$ cat src/rtl/req_fifo_arb_pkg.sv
// Shared types and constants for the requester-to-FIFO arbiter.
package req_fifo_arb_pkg;

    localparam int STALL_CNT_W = 16;

    // Width of a requester index; a single requester still needs one bit.
    function automatic int id_w(input int num_req);
        return (num_req > 1) ? $clog2(num_req) : 1;
    endfunction

endpackage

$ cat src/rtl/rr_arbiter.sv
// Round-robin arbiter: grants the first valid requester at or after prio_q.
// The priority pointer advances past the winner only when a grant is issued.
module rr_arbiter
    import req_fifo_arb_pkg::*;
#(
    parameter int NUM_REQ = 4
) (
    input  logic                        clk_i,
    input  logic                        rstn_i,
    input  logic [NUM_REQ-1:0]          valid_i,
    input  logic                        enable_i,
    output logic [NUM_REQ-1:0]          grant_o,
    output logic [id_w(NUM_REQ)-1:0]    grant_idx_o,
    output logic                        any_grant_o
);

    localparam int ID_W = id_w(NUM_REQ);
    localparam logic [ID_W-1:0] LAST_IDX = ID_W'(NUM_REQ - 1);

    logic [ID_W-1:0] prio_d, prio_q;
    logic [ID_W-1:0] cand_s;
    logic [ID_W-1:0] gidx_s;
    logic            found_s;

    // Circular search starting at the priority pointer.
    always_comb begin
        cand_s  = prio_q;
        gidx_s  = '0;
        found_s = 1'b0;
        for (int i = 0; i < NUM_REQ; i++) begin
            if (!found_s && valid_i[cand_s]) begin
                found_s = 1'b1;
                gidx_s  = cand_s;
            end else begin
                found_s = found_s;
            end
            cand_s = (cand_s == LAST_IDX) ? '0 : cand_s + 1'b1;
        end
    end

    // Grant outputs and next priority pointer.
    always_comb begin
        any_grant_o = found_s && enable_i;
        grant_idx_o = gidx_s;
        if (any_grant_o) begin
            grant_o = NUM_REQ'(1'b1) << gidx_s;
            prio_d  = (gidx_s == LAST_IDX) ? '0 : gidx_s + 1'b1;
        end else begin
            grant_o = '0;
            prio_d  = prio_q;
        end
    end

    // Priority pointer register.
    always_ff @(posedge clk_i or negedge rstn_i) begin
        if (!rstn_i) begin
            prio_q <= '0;
        end else begin
            prio_q <= prio_d;
        end
    end

endmodule

$ cat src/rtl/sync_fifo.sv
// Synchronous FIFO with extra-MSB pointers; read data is '0 while empty.
module sync_fifo #(
    parameter int WIDTH = 32,
    parameter int DEPTH = 4
) (
    input  logic                      clk_i,
    input  logic                      rstn_i,
    input  logic                      push_i,
    input  logic [WIDTH-1:0]          wdata_i,
    input  logic                      pop_i,
    output logic [WIDTH-1:0]          rdata_o,
    output logic                      full_o,
    output logic                      empty_o,
    output logic [$clog2(DEPTH):0]    count_o
);

    localparam int AW = $clog2(DEPTH);

    logic [AW:0]      wptr_d, wptr_q;
    logic [AW:0]      rptr_d, rptr_q;
    logic [WIDTH-1:0] mem_d [DEPTH];
    logic [WIDTH-1:0] mem_q [DEPTH];
    logic             push_s;
    logic             pop_s;

    // Status decode from registered pointers only.
    always_comb begin
        full_o  = (wptr_q[AW] != rptr_q[AW]) && (wptr_q[AW-1:0] == rptr_q[AW-1:0]);
        empty_o = (wptr_q == rptr_q);
        count_o = wptr_q - rptr_q;
        push_s  = push_i && !full_o;
        pop_s   = pop_i && !empty_o;
        rdata_o = empty_o ? '0 : mem_q[rptr_q[AW-1:0]];
    end

    // Next pointers and storage write.
    always_comb begin
        mem_d  = mem_q;
        wptr_d = push_s ? wptr_q + 1'b1 : wptr_q;
        rptr_d = pop_s  ? rptr_q + 1'b1 : rptr_q;
        if (push_s) begin
            mem_d[wptr_q[AW-1:0]] = wdata_i;
        end else begin
            mem_d = mem_q;
        end
    end

    // Pointer registers; reset discards all queued entries.
    always_ff @(posedge clk_i or negedge rstn_i) begin
        if (!rstn_i) begin
            wptr_q <= '0;
            rptr_q <= '0;
        end else begin
            wptr_q <= wptr_d;
            rptr_q <= rptr_d;
        end
    end

    // Storage needs no reset: it is masked by the empty check.
    always_ff @(posedge clk_i) begin
        mem_q <= mem_d;
    end

endmodule

$ cat src/rtl/req_fifo_arbiter.sv
// NUM_REQ requesters share one FIFO through a round-robin arbiter.
// Optional saturating stall counter: define REQ_FIFO_ARB_STALL_CNT_EN.
module req_fifo_arbiter
    import req_fifo_arb_pkg::*;
#(
    parameter int NUM_REQ    = 4,
    parameter int DATA_WIDTH = 32,
    parameter int FIFO_DEPTH = 4
) (
    input  logic                              clk_i,
    input  logic                              rstn_i,
    input  logic [NUM_REQ-1:0]                req_valid_i,
    input  logic [NUM_REQ*DATA_WIDTH-1:0]     req_data_i,
    output logic [NUM_REQ-1:0]                req_ready_o,
    output logic                              out_valid_o,
    output logic [DATA_WIDTH-1:0]             out_data_o,
    output logic [$clog2(NUM_REQ)-1:0]        out_id_o,
    input  logic                              out_ready_i,
    output logic [$clog2(FIFO_DEPTH):0]       count_o,
    output logic [STALL_CNT_W-1:0]            stall_cnt_o
);

    localparam int ID_W = id_w(NUM_REQ);

    typedef struct packed {
        logic [ID_W-1:0]       id;
        logic [DATA_WIDTH-1:0] data;
    } entry_t;

    logic [DATA_WIDTH-1:0] req_data_s [NUM_REQ];
    logic [ID_W-1:0]       grant_idx_s;
    logic                  push_s;
    logic                  full_s;
    logic                  empty_s;
    entry_t                wr_entry_s;
    entry_t                rd_entry_s;

    for (genvar i = 0; i < NUM_REQ; i++) begin : g_unpack
        assign req_data_s[i] = req_data_i[i*DATA_WIDTH +: DATA_WIDTH];
    end

    rr_arbiter #(
        .NUM_REQ (NUM_REQ)
    ) u_arb (
        .clk_i       (clk_i),
        .rstn_i      (rstn_i),
        .valid_i     (req_valid_i),
        .enable_i    (~full_s),
        .grant_o     (req_ready_o),
        .grant_idx_o (grant_idx_s),
        .any_grant_o (push_s)
    );

    // Tag the winning payload with its requester index.
    always_comb begin
        wr_entry_s.id   = grant_idx_s;
        wr_entry_s.data = req_data_s[grant_idx_s];
    end

    sync_fifo #(
        .WIDTH (ID_W + DATA_WIDTH),
        .DEPTH (FIFO_DEPTH)
    ) u_fifo (
        .clk_i   (clk_i),
        .rstn_i  (rstn_i),
        .push_i  (push_s),
        .wdata_i (wr_entry_s),
        .pop_i   (out_ready_i),
        .rdata_o (rd_entry_s),
        .full_o  (full_s),
        .empty_o (empty_s),
        .count_o (count_o)
    );

    // Head entry presentation; the FIFO already zeroes data when empty.
    always_comb begin
        out_valid_o = ~empty_s;
        out_data_o  = rd_entry_s.data;
        out_id_o    = rd_entry_s.id;
    end

`ifdef REQ_FIFO_ARB_STALL_CNT_EN
    logic [STALL_CNT_W-1:0] stall_cnt_d, stall_cnt_q;

    // Count cycles where someone is waiting on a full queue, saturating.
    always_comb begin
        if ((|req_valid_i) && full_s && (stall_cnt_q != {STALL_CNT_W{1'b1}})) begin
            stall_cnt_d = stall_cnt_q + 1'b1;
        end else begin
            stall_cnt_d = stall_cnt_q;
        end
    end

    // Stall counter register.
    always_ff @(posedge clk_i or negedge rstn_i) begin
        if (!rstn_i) begin
            stall_cnt_q <= '0;
        end else begin
            stall_cnt_q <= stall_cnt_d;
        end
    end

    assign stall_cnt_o = stall_cnt_q;
`else
    assign stall_cnt_o = '0;
`endif

endmodule

$ cat config.mk
export PLATFORM = ihp-sg13g2
export DESIGN_NAME = req_fifo_arbiter
export DESIGN_NICKNAME = d
export VERILOG_FILES = /design/src/rtl/req_fifo_arb_pkg.sv /design/src/rtl/rr_arbiter.sv /design/src/rtl/sync_fifo.sv /design/src/rtl/req_fifo_arbiter.sv
export SDC_FILE = /design/constraint.sdc
export NUM_CORES = 1
export LEC_CHECK = 0
export BUFFER_PORTS_ARGS = -buffer_cell sg13g2_buf_4
export CORE_ASPECT_RATIO = 1.2
export CORE_MARGIN = 22
export CORE_UTILIZATION = 50
export CTS_BUF_LIST = sg13g2_buf_16
export DETAILED_ROUTE_END_ITERATION = 10
export PLACE_DENSITY_LB_ADDON = 0.05
export SYNTH_ARGS = -nofsm -noshare
export SYNTH_HDL_FRONTEND = slang
export SYNTH_HIERARCHICAL = 1
export SYNTH_SLANG_ARGS = --single-unit
export TNS_END_PERCENT = 10
$ cat constraint.sdc
create_clock -name clk_i -period 2.5 [get_ports clk_i]
set_clock_uncertainty 0.2 [all_clocks]
set_input_delay 0.25 -clock clk_i [delete_from_list [all_inputs] [get_ports clk_i]]
set_output_delay 0.25 -clock clk_i [all_outputs]
set_load 0.03 [all_outputs]
==> flow_summary.ini, run 1 <==
[final_layout]
stdcell_area_um2 = 19580
syn2layout_area_growth_pct = 38.15
n_fill_cell = 1173
insertedDiodeCount = 0
utilization = 0.7025
drive_above_1_share = 0.3107
fin_nets = 1019

[critical_path]
worst_setup_path_start_kind = register
setup.worst_path.class = reg2out
end_kind = output pin
crit_path_max_fanout = 8
critPathRequiredTime_ns = 2.05
worst_ep_arrival_time_ns = 1.69

[clock_network]
cts.path.max_buffers = 3
cts_tree = done
cts_made_buffers = 49
clock-root-buffer = buf_16
cts.htree.levels = 5
clk_pin_slew_ns = 0.02
cts_sinks = 144
insertion_delay_ns = 0.28

[logic_synthesis]
ys_warn_count = 5
ys.flop_type = dfrbpq_1
synth.cell_area_um2 = 14170
ys_ff_latch = 144
avgSynthCellArea_um2 = 28.01
seq_area_frac_synth = 0.4978
netlist_instances = 506
ys_types = 31

[floorplanning]
die_w_um = 197.7
io_pins = 193
rows = 48
die_height_um = 228.4
tap_cells = 0
die_area_um2 = 45160
core_um2 = 27870
start_util = 0.5085

[sta]
setup_viol = 0
maxSlewViolCount = 0
drv_fanout = 1
fin_setup_tns_ns = 0
slew_headroom = 0.8358
clock.fmax_mhz = 466.9
finalHoldViolCount = 0
period_needed_ns = 2.142
fin_crit_sh = 0.8568
worst_pin_slew_ns = 0.4117
rsz0062_at_grt = false

[grt]
gr-usage-metal4 = 0
use_metal3 = 0.1378
use_metal2 = 0.2142
grt-ovfl-total = 0
grt_pass1_vias = 5613
grt_pass1_wl_mm = 43.24
antenna_found_initial = 0
grt.total_usage = 0.08581
grt_start_max_net_pins = 17
busiest_layer = Metal2

[min_path]
hold_class = reg2reg

[detailed_routing]
drc = 0
vias_per_cell = 5.482
num_vias = 4923
firstDrtPassIters = 4
wirelength_mm = 29.12
ant_nets = 0
initialDrtViolationCount = 182
wl_per_cell_um = 32.43

[job]
cap_violations = 0

[place]
hpwl_mm = 23.01
routabilityCongestion = 0.6151
port_buffers = 176
dpl-instance-area_um2 = 17240

[run_status]
violations = max-fanout violations
run_status = finished, violations left
[synthesized netlist by cell type, types with 7 or more instances]
master    count  area share
buf_16       13       0.042
buf_8         9       0.015
xnor2_1       8      0.0082
buf_2         7      0.0045
and2_1       36       0.023
mux2_1      107        0.14
mux2_2       29       0.041
nand2_1       8      0.0041
buf_1        20       0.010
inv_1        12      0.0046
dfrbpq_1    144        0.50
mux4_1       66        0.18
[placed cells by master, fill, tap and decap left out]
cell type      count
buf_4            182
dfrbpq_1         144
tiehi            136
mux2_1           107
mux4_1            66
buf_16            49
and2_1            36
buf_1             34
mux2_2            29
inv_1             28
tielo             16
buf_2             10
nand2_1            8
xnor2_1            8
a21oi_1            6
nand2b_1           5
nor2_1             5
buf_8              4
nor3_1             4
xor2_1             3
o21ai_1            3
dlygate4sd3_1      2
nor2b_1            2
nor2_2             2
nand3_1            2
a221oi_1           1
nor4_1             1
or3_2              1
nor3_2             1
or4_1              1
nor4_2             1
nand4_1            1
[path summary, 6_finish.rpt]
check | startpoint | end | slack [ns] | depth (start not counted)
max | u_fifo/wptr_q[2]$_DFFE_PN0P_ | out_data_o[22] | 0.36 | 7
max in group asynchronous | rstn_i | u_fifo/wptr_q[2]$_DFFE_PN0P_ | 1.71 | 2
min reg2reg | u_fifo/rptr_q[2]$_DFFE_PN0P_ | u_fifo/rptr_q[2]$_DFFE_PN0P_ | 0.09 | 1
min in group asynchronous | rstn_i | u_arb/prio_q[1]$_DFFE_PN0P_ | 0.37 | 2
min | u_fifo/rptr_q[2]$_DFFE_PN0P_ | u_fifo/rptr_q[2]$_DFFE_PN0P_ | 0.09 | 1
max reg2reg | u_fifo/wptr_q[0]$_DFFE_PN0P_ | u_fifo/mem_q[100]$_DFFE_PP_ | 0.44 | 11
[through the flow]
step / cells / hold slack (ns) / setup WS (ns)
finish: 898 / 0.09357 / 0.3581
global route: 898 / 0.1187 / 0.1556
global placement: 831 / 0.08128 / 0.4949
CTS: 898 / 0.09621 / 0.3008
floorplan: 656 / 0.06378 / 0.8233
detailed placement: 831 / 0.09077 / 0.4424
[cell families (layout without fill, tap and decap cells)]
logic type | count (synthesis) | after routing | synth area share
multiplexers | 202 | 202 | 0.3553
flip-flops | 144 | 144 | 0.4978
AND/OR/NAND/NOR | 70 | 70 | 0.04583
buffers and inverters | 67 | 309 | 0.08206
XOR/XNOR | 11 | 11 | 0.01127
AO/OA/AOI/OAI | 10 | 10 | 0.006785
other | 2 | 152 | 0.001024
[state kept, by name (all words and copies together), names as in the netlist]
name,cells
u_fifo/wptr_q,3
u_arb/prio_q,2
u_fifo/mem_q,136
u_fifo/rptr_q,3
[layer usage]
metal | routed length (um) | vias to the layer above
Metal1 | - | 2657
Metal2 | 15700 | 2242
Metal3 | 13240 | 24
Metal4 | 180 | 0
Metal5 | 0 | -
[layout make-up]
| type | instances | area (um^2) | area share |
|---|---|---|---|
| multi-input combinational | 293 | 5940 | 0.3034 |
| tie | 152 | 1103 | 0.05634 |
| sequential | 144 | 7054 | 0.3603 |
| clock buffer | 49 | 2223 | 0.1135 |
| clock inverter | 16 | 87.09 | 0.004448 |
| inverter | 12 | 65.32 | 0.003336 |
| timing repair buffer | 232 | 3106 | 0.1587 |
[critical path, cell delays in order, from the launching register on]
cell,delay (ns)
dfrbpq_1,0.21
xnor2_1,0.12
buf_1,0.19
nand3_1,0.24
buf_2,0.22
buf_1,0.20
and2_1,0.13
buf_4,0.09
[repair_timing]
item	in CTS	in global routing
gates resized for setup	0	0
setup buffers	0	0
hold buffers	2	0
hold endpoints to repair	11	0
Power of run 1 is left out: the tool's default activity adds up to more than one toggle a clock period on the data nets, which glitch-free logic cannot reach.
==> run 2, diff against run 1 <==
==> constraint.sdc (replaced) <==
create_clock -name clk_i -period 2.48 [get_ports clk_i]
set_clock_uncertainty 0.2 [all_clocks]
set_input_delay 0.248 -clock clk_i [delete_from_list [all_inputs] [get_ports clk_i]]
set_output_delay 0.248 -clock clk_i [all_outputs]
set_load 0.1 [all_outputs]
==> run 2 against run 1 <==
Effect of this change:
- critical path depth down 1
- the flow still finishes with violations (max-fanout violations)
- via count rose by 0.63%
- register-to-register slack better by 0.02 ns
- utilization down 0.11 points
- first-iteration DRC count down 35%
==> flow_summary.ini, run 2 (synthesis results as in run 1) <==
[run_status]
run_status = finished, violations left
violations = max-fanout violations

[job]
cap_violations = 0

[sta]
fin_crit_sh = 0.8780
maxSlewViolCount = 0
rsz0062_at_grt = false
fin_setup_tns_ns = 0
clock.fmax_mhz = 459.3
setup_viol = 0
slew_headroom = 0.8249
worst_pin_slew_ns = 0.4391
finalHoldViolCount = 0
drv_fanout = 1
period_needed_ns = 2.177

[clock_network]
clock-root-buffer = buf_16
hold_buffers = 2
cts_made_buffers = 49
cts_tree = done
insertion_delay_ns = 0.28
cts_sinks = 144
cts.path.max_buffers = 3
clk_pin_slew_ns = 0.02
post_cts_resized = 0
cts.htree.levels = 5
cts_setup_buffers = 0

[critical_path]
critPathRequiredTime_ns = 2.03
end_kind = output pin
worst_ep_arrival_time_ns = 1.73
crit_top_cell = buf_1
cp_slowest_stage_delay_ns = 0.30
crit_path_max_fanout = 8
worst_setup_path_start_kind = register
path_cells = buf_1 -> buf_1 -> buf_1 -> mux4_1 -> and2_1 -> buf_4
slowest_stage = buf_1
setup.worst_path.class = reg2out

[detailed_routing]
ant_nets = 0
initialDrtViolationCount = 119
metal3_length_mm = 13.48
num_vias = 4954
firstDrtPassIters = 4
wl_metal2_mm = 15.18
wirelength_mm = 28.94
vias_per_cell = 5.498
drc = 0
wl_per_cell_um = 32.12
metal4_length_um = 288

[final_layout]
drive_above_1_share = 0.3085
final_common_cell = buf_4
multi_input_area_um2 = 5940
insertedDiodeCount = 0
regMostFlops = u_fifo/mem_q
largest_reg_flops = 136
mostFrequentLayoutCells = 178 x buf_4, 144 x dfrbpq_1, 136 x tiehi, 107 x mux2_1, 66 x mux4_1
n_fill_cell = 1155
fin_nets = 1022
syn2layout_area_growth_pct = 37.93
register_area_um2 = 7054
reg_top3 = u_fifo/mem_q: 136 flops, u_fifo/rptr_q: 3 flops, u_fifo/wptr_q: 3 flops

[grt]
grt_pass1_wl_mm = 43.31
antenna_found_initial = 0
grt_pass1_vias = 5717
grt-ovfl-total = 0
grt.total_usage = 0.08568
grt_start_max_net_pins = 17

[place]
hpwl_mm = 23.10
port_buffers = 176
routabilityCongestion = 0.6090

[min_path]
hold_class = reg2reg

[floorplanning]
tap_cells = 0
die_w_um = 197.7
die_height_um = 228.4
core_um2 = 27870
start_util = 0.5085
io_pins = 193
die_area_um2 = 45160
rows = 48
run 2: changes by cell type in the layout (fill, tap and decap cells not counted):
cell	before	now
buf_8	4	2
buf_4	182	178
buf_2	10	15
buf_1	34	38
run 2: worst max-delay path: cells and delay by family (launching register included):
family / cells / cell delay [ns]
buffers and inverters: 4 / 0.96
multiplexers: 1 / 0.19
flip-flops: 1 / 0.19
AND/OR/NAND/NOR: 1 / 0.11
run 2: through the flow:
stage / util / setup slack, ns / hold slack, ns / std cells / cell area [um^2]
2_1_floorplan: - / 0.2751 / 0.06378 / 656 / 15260
6_report: 0.7014 / 0.3026 / 0.09058 / 901 / 19550
3_5_place_dp: 0.6174 / 0.4594 / 0.09132 / 834 / 17210
4_1_cts: 0.7014 / 0.2526 / 0.09519 / 901 / 19550
3_3_place_gp: 0.6174 / 0.4888 / 0.08552 / 834 / 17210
5_1_grt: 0.7014 / 0.1690 / 0.1192 / 901 / 19550
run 2: cell type report:
cell class,instances,area share
Sequential cell,144,0.3609
Multi-Input combinational cell,293,0.3039
Timing Repair Buffer,235,0.1573
Clock buffer,49,0.1137
Tie cell,152,0.05643
Clock inverter,16,0.004455
Inverter,12,0.003341
run 2: path summary, 6_finish.rpt:
check	start	end	slack, ns	depth (start not counted)
max in group asynchronous	rstn_i	u_fifo/wptr_q[1]$_DFFE_PN0P_	1.70	2
worst min register to register	u_fifo/rptr_q[2]$_DFFE_PN0P_	u_fifo/rptr_q[2]$_DFFE_PN0P_	0.09	1
worst max register to register	u_fifo/wptr_q[0]$_DFFE_PN0P_	u_fifo/mem_q[50]$_DFFE_PP_	0.46	11
min in group asynchronous	rstn_i	u_arb/prio_q[1]$_DFFE_PN0P_	0.36	2
worst max-delay path	u_fifo/rptr_q[1]$_DFFE_PN0P_	out_data_o[17]	0.30	6
worst min-delay path	u_fifo/rptr_q[2]$_DFFE_PN0P_	u_fifo/rptr_q[2]$_DFFE_PN0P_	0.09	1
run 2: routing by layer:
layer,vias to the layer above,GRT usage,part of all wire
Metal2,2250,0.2075,0.52
Metal3,33,0.1425,0.47
Metal5,-,0,0
Metal1,2671,-,-
Metal4,0,0,0.010
Power of run 2 is left out for the same reason.
==> run 3, diff against run 2 <==
PLACE_DENSITY = 0.75   (was not set)
PLACE_DENSITY_LB_ADDON = not set   (was 0.05)
==> run 3 against run 2 <==
Effect of this change:
- the run still ends with max-fanout violations unresolved
- clock-buffer cell count unchanged
- cell count is 0.44% lower
- wire length increased by 3.9%
- die area is the same
- setup slack lost 0.091 ns
- critical path type unchanged
- largest cell class unchanged
==> flow_summary.ini, run 3 (synthesis results as in run 1) <==
[sta]
fin_hold_ws_ns = 0.08440
worst_pin_slew_ns = 0.4645
setup_viol = 0
layout_setup_ws_ns = 0.2113
slew_headroom = 0.8148
fin_setup_tns_ns = 0
maxSlewViolCount = 0
finalHoldViolCount = 0
rsz0062_at_grt = false
fin_crit_sh = 0.9148
drv_fanout = 1
period_needed_ns = 2.269
clock.fmax_mhz = 440.8

[grt]
grt.total_usage = 0.08953
grt_pass1_vias = 5748
use_metal2 = 0.2315
gr-usage-metal4 = 0
busiest_layer = Metal2
grt_pass1_wl_mm = 44.94
grt_start_max_net_pins = 17
use_metal3 = 0.1376
grt-ovfl-total = 0
antenna_found_initial = 0

[floorplanning]
io_pins = 193
tap_cells = 0
start_util = 0.5085
die_area_um2 = 45160
die_w_um = 197.7
core_um2 = 27870
die_height_um = 228.4
rows = 48

[place]
dpl-instance-area_um2 = 17150
port_buffers = 176
hpwl_mm = 23.24
pre_cts_ws_ns = 0.3691
routabilityCongestion = 0.5834

[detailed_routing]
num_vias = 5013
wl_per_cell_um = 33.53
wirelength_mm = 30.07
firstDrtPassIters = 4
drc = 0
ant_nets = 0
initialDrtViolationCount = 223
vias_per_cell = 5.589

[run_status]
violations = max-fanout violations
run_status = finished, violations left

[final_layout]
stdcell_area_um2 = 19490
reg_top3 = u_fifo/mem_q: 136 flops, u_fifo/rptr_q: 3 flops, u_fifo/wptr_q: 3 flops
n_fill_cell = 1131
regMostFlops = u_fifo/mem_q
fin_nets = 1018
drive_above_1_share = 0.3055
mostFrequentLayoutCells = 177 x buf_4, 144 x dfrbpq_1, 136 x tiehi, 107 x mux2_1, 66 x mux4_1
largest_reg_flops = 136
syn2layout_area_growth_pct = 37.54
final_common_cell = buf_4
insertedDiodeCount = 0

[clock_network]
cts_tree = done
cts_sinks = 144
post_cts_resized = 0
clock-root-buffer = buf_16
insertion_delay_ns = 0.28
cts.path.max_buffers = 3
cts.htree.levels = 5
cts_made_buffers = 49
clk_pin_slew_ns = 0.02

[job]
cap_violations = 0

[critical_path]
worst_setup_path_start_kind = register
cpLargestDelayFamily = buffers and inverters
slowest_stage = buf_1
worst_ep_arrival_time_ns = 1.82
path_cells = buf_1 -> buf_1 -> mux4_1 -> and2_1 -> buf_4
critPathRequiredTime_ns = 2.03
crit_buf_inv = 3
end_kind = output pin
crit_top_cell = buf_1
cp_slowest_stage_delay_ns = 0.42
crit_path_max_fanout = 8
setup.worst_path.class = reg2out

[min_path]
hold_class = reg2reg
[run 3: cell type report]
cell class	count	area [um^2]	area share
Timing Repair Buffer	231	3019	0.1549
Clock inverter	16	87.09	0.004468
Inverter	12	65.32	0.003351
Tie cell	152	1103	0.05659
Sequential cell	144	7054	0.3619
Multi-Input combinational cell	293	5940	0.3048
Clock buffer	49	2223	0.1140
[run 3: stage by stage]
step	cells	util
floorplan	656	-
global placement	830	0.6154
detailed placement	830	0.6154
CTS	897	0.6994
global route	897	0.6994
finish	897	0.6994
[run 3: worst reg2reg max path, stage by stage, from the launching register on]
cell      delay (ns)
dfrbpq_1        0.26
xnor2_1         0.17
nand2_1         0.09
nor2_1          0.04
inv_1           0.04
nand2b_1        0.14
inv_1           0.12
and2_1          0.14
o21ai_1         0.11
nor2_2          0.21
buf_1           0.30
mux2_1          0.23
[run 3: what timing repair did]
action / 4_1_cts / 5_1_grt
setup buffers: 0 / 0
hold endpoints to repair: 11 / 0
endpoints found under the setup margin: 0 / 0
hold buffers: 2 / 0
[run 3: metal layers]
| metal | vias up | wire (um) |
|---|---|---|
| Metal5 | - | 0 |
| Metal4 | 0 | 281 |
| Metal3 | 43 | 13000 |
| Metal2 | 2311 | 16790 |
| Metal1 | 2659 | - |
[run 3: final timing paths]
check                      cells past startpoint                           end                         start  slack, ns
max in group asynchronous                      2  u_fifo/rptr_q[1]$_DFFE_PN0P_                        rstn_i       1.69
setup / recovery                               5                out_data_o[19]  u_fifo/rptr_q[0]$_DFFE_PN0P_       0.21
setup reg to reg                              11    u_fifo/mem_q[81]$_DFFE_PP_  u_fifo/rptr_q[1]$_DFFE_PN0P_       0.32
min in group asynchronous                      2  u_fifo/rptr_q[0]$_DFFE_PN0P_                        rstn_i       0.36
hold / removal                                 1  u_fifo/wptr_q[2]$_DFFE_PN0P_  u_fifo/wptr_q[2]$_DFFE_PN0P_       0.08
hold reg to reg                                1  u_fifo/wptr_q[2]$_DFFE_PN0P_  u_fifo/wptr_q[2]$_DFFE_PN0P_       0.08
Power of run 3 is left out for the same reason.
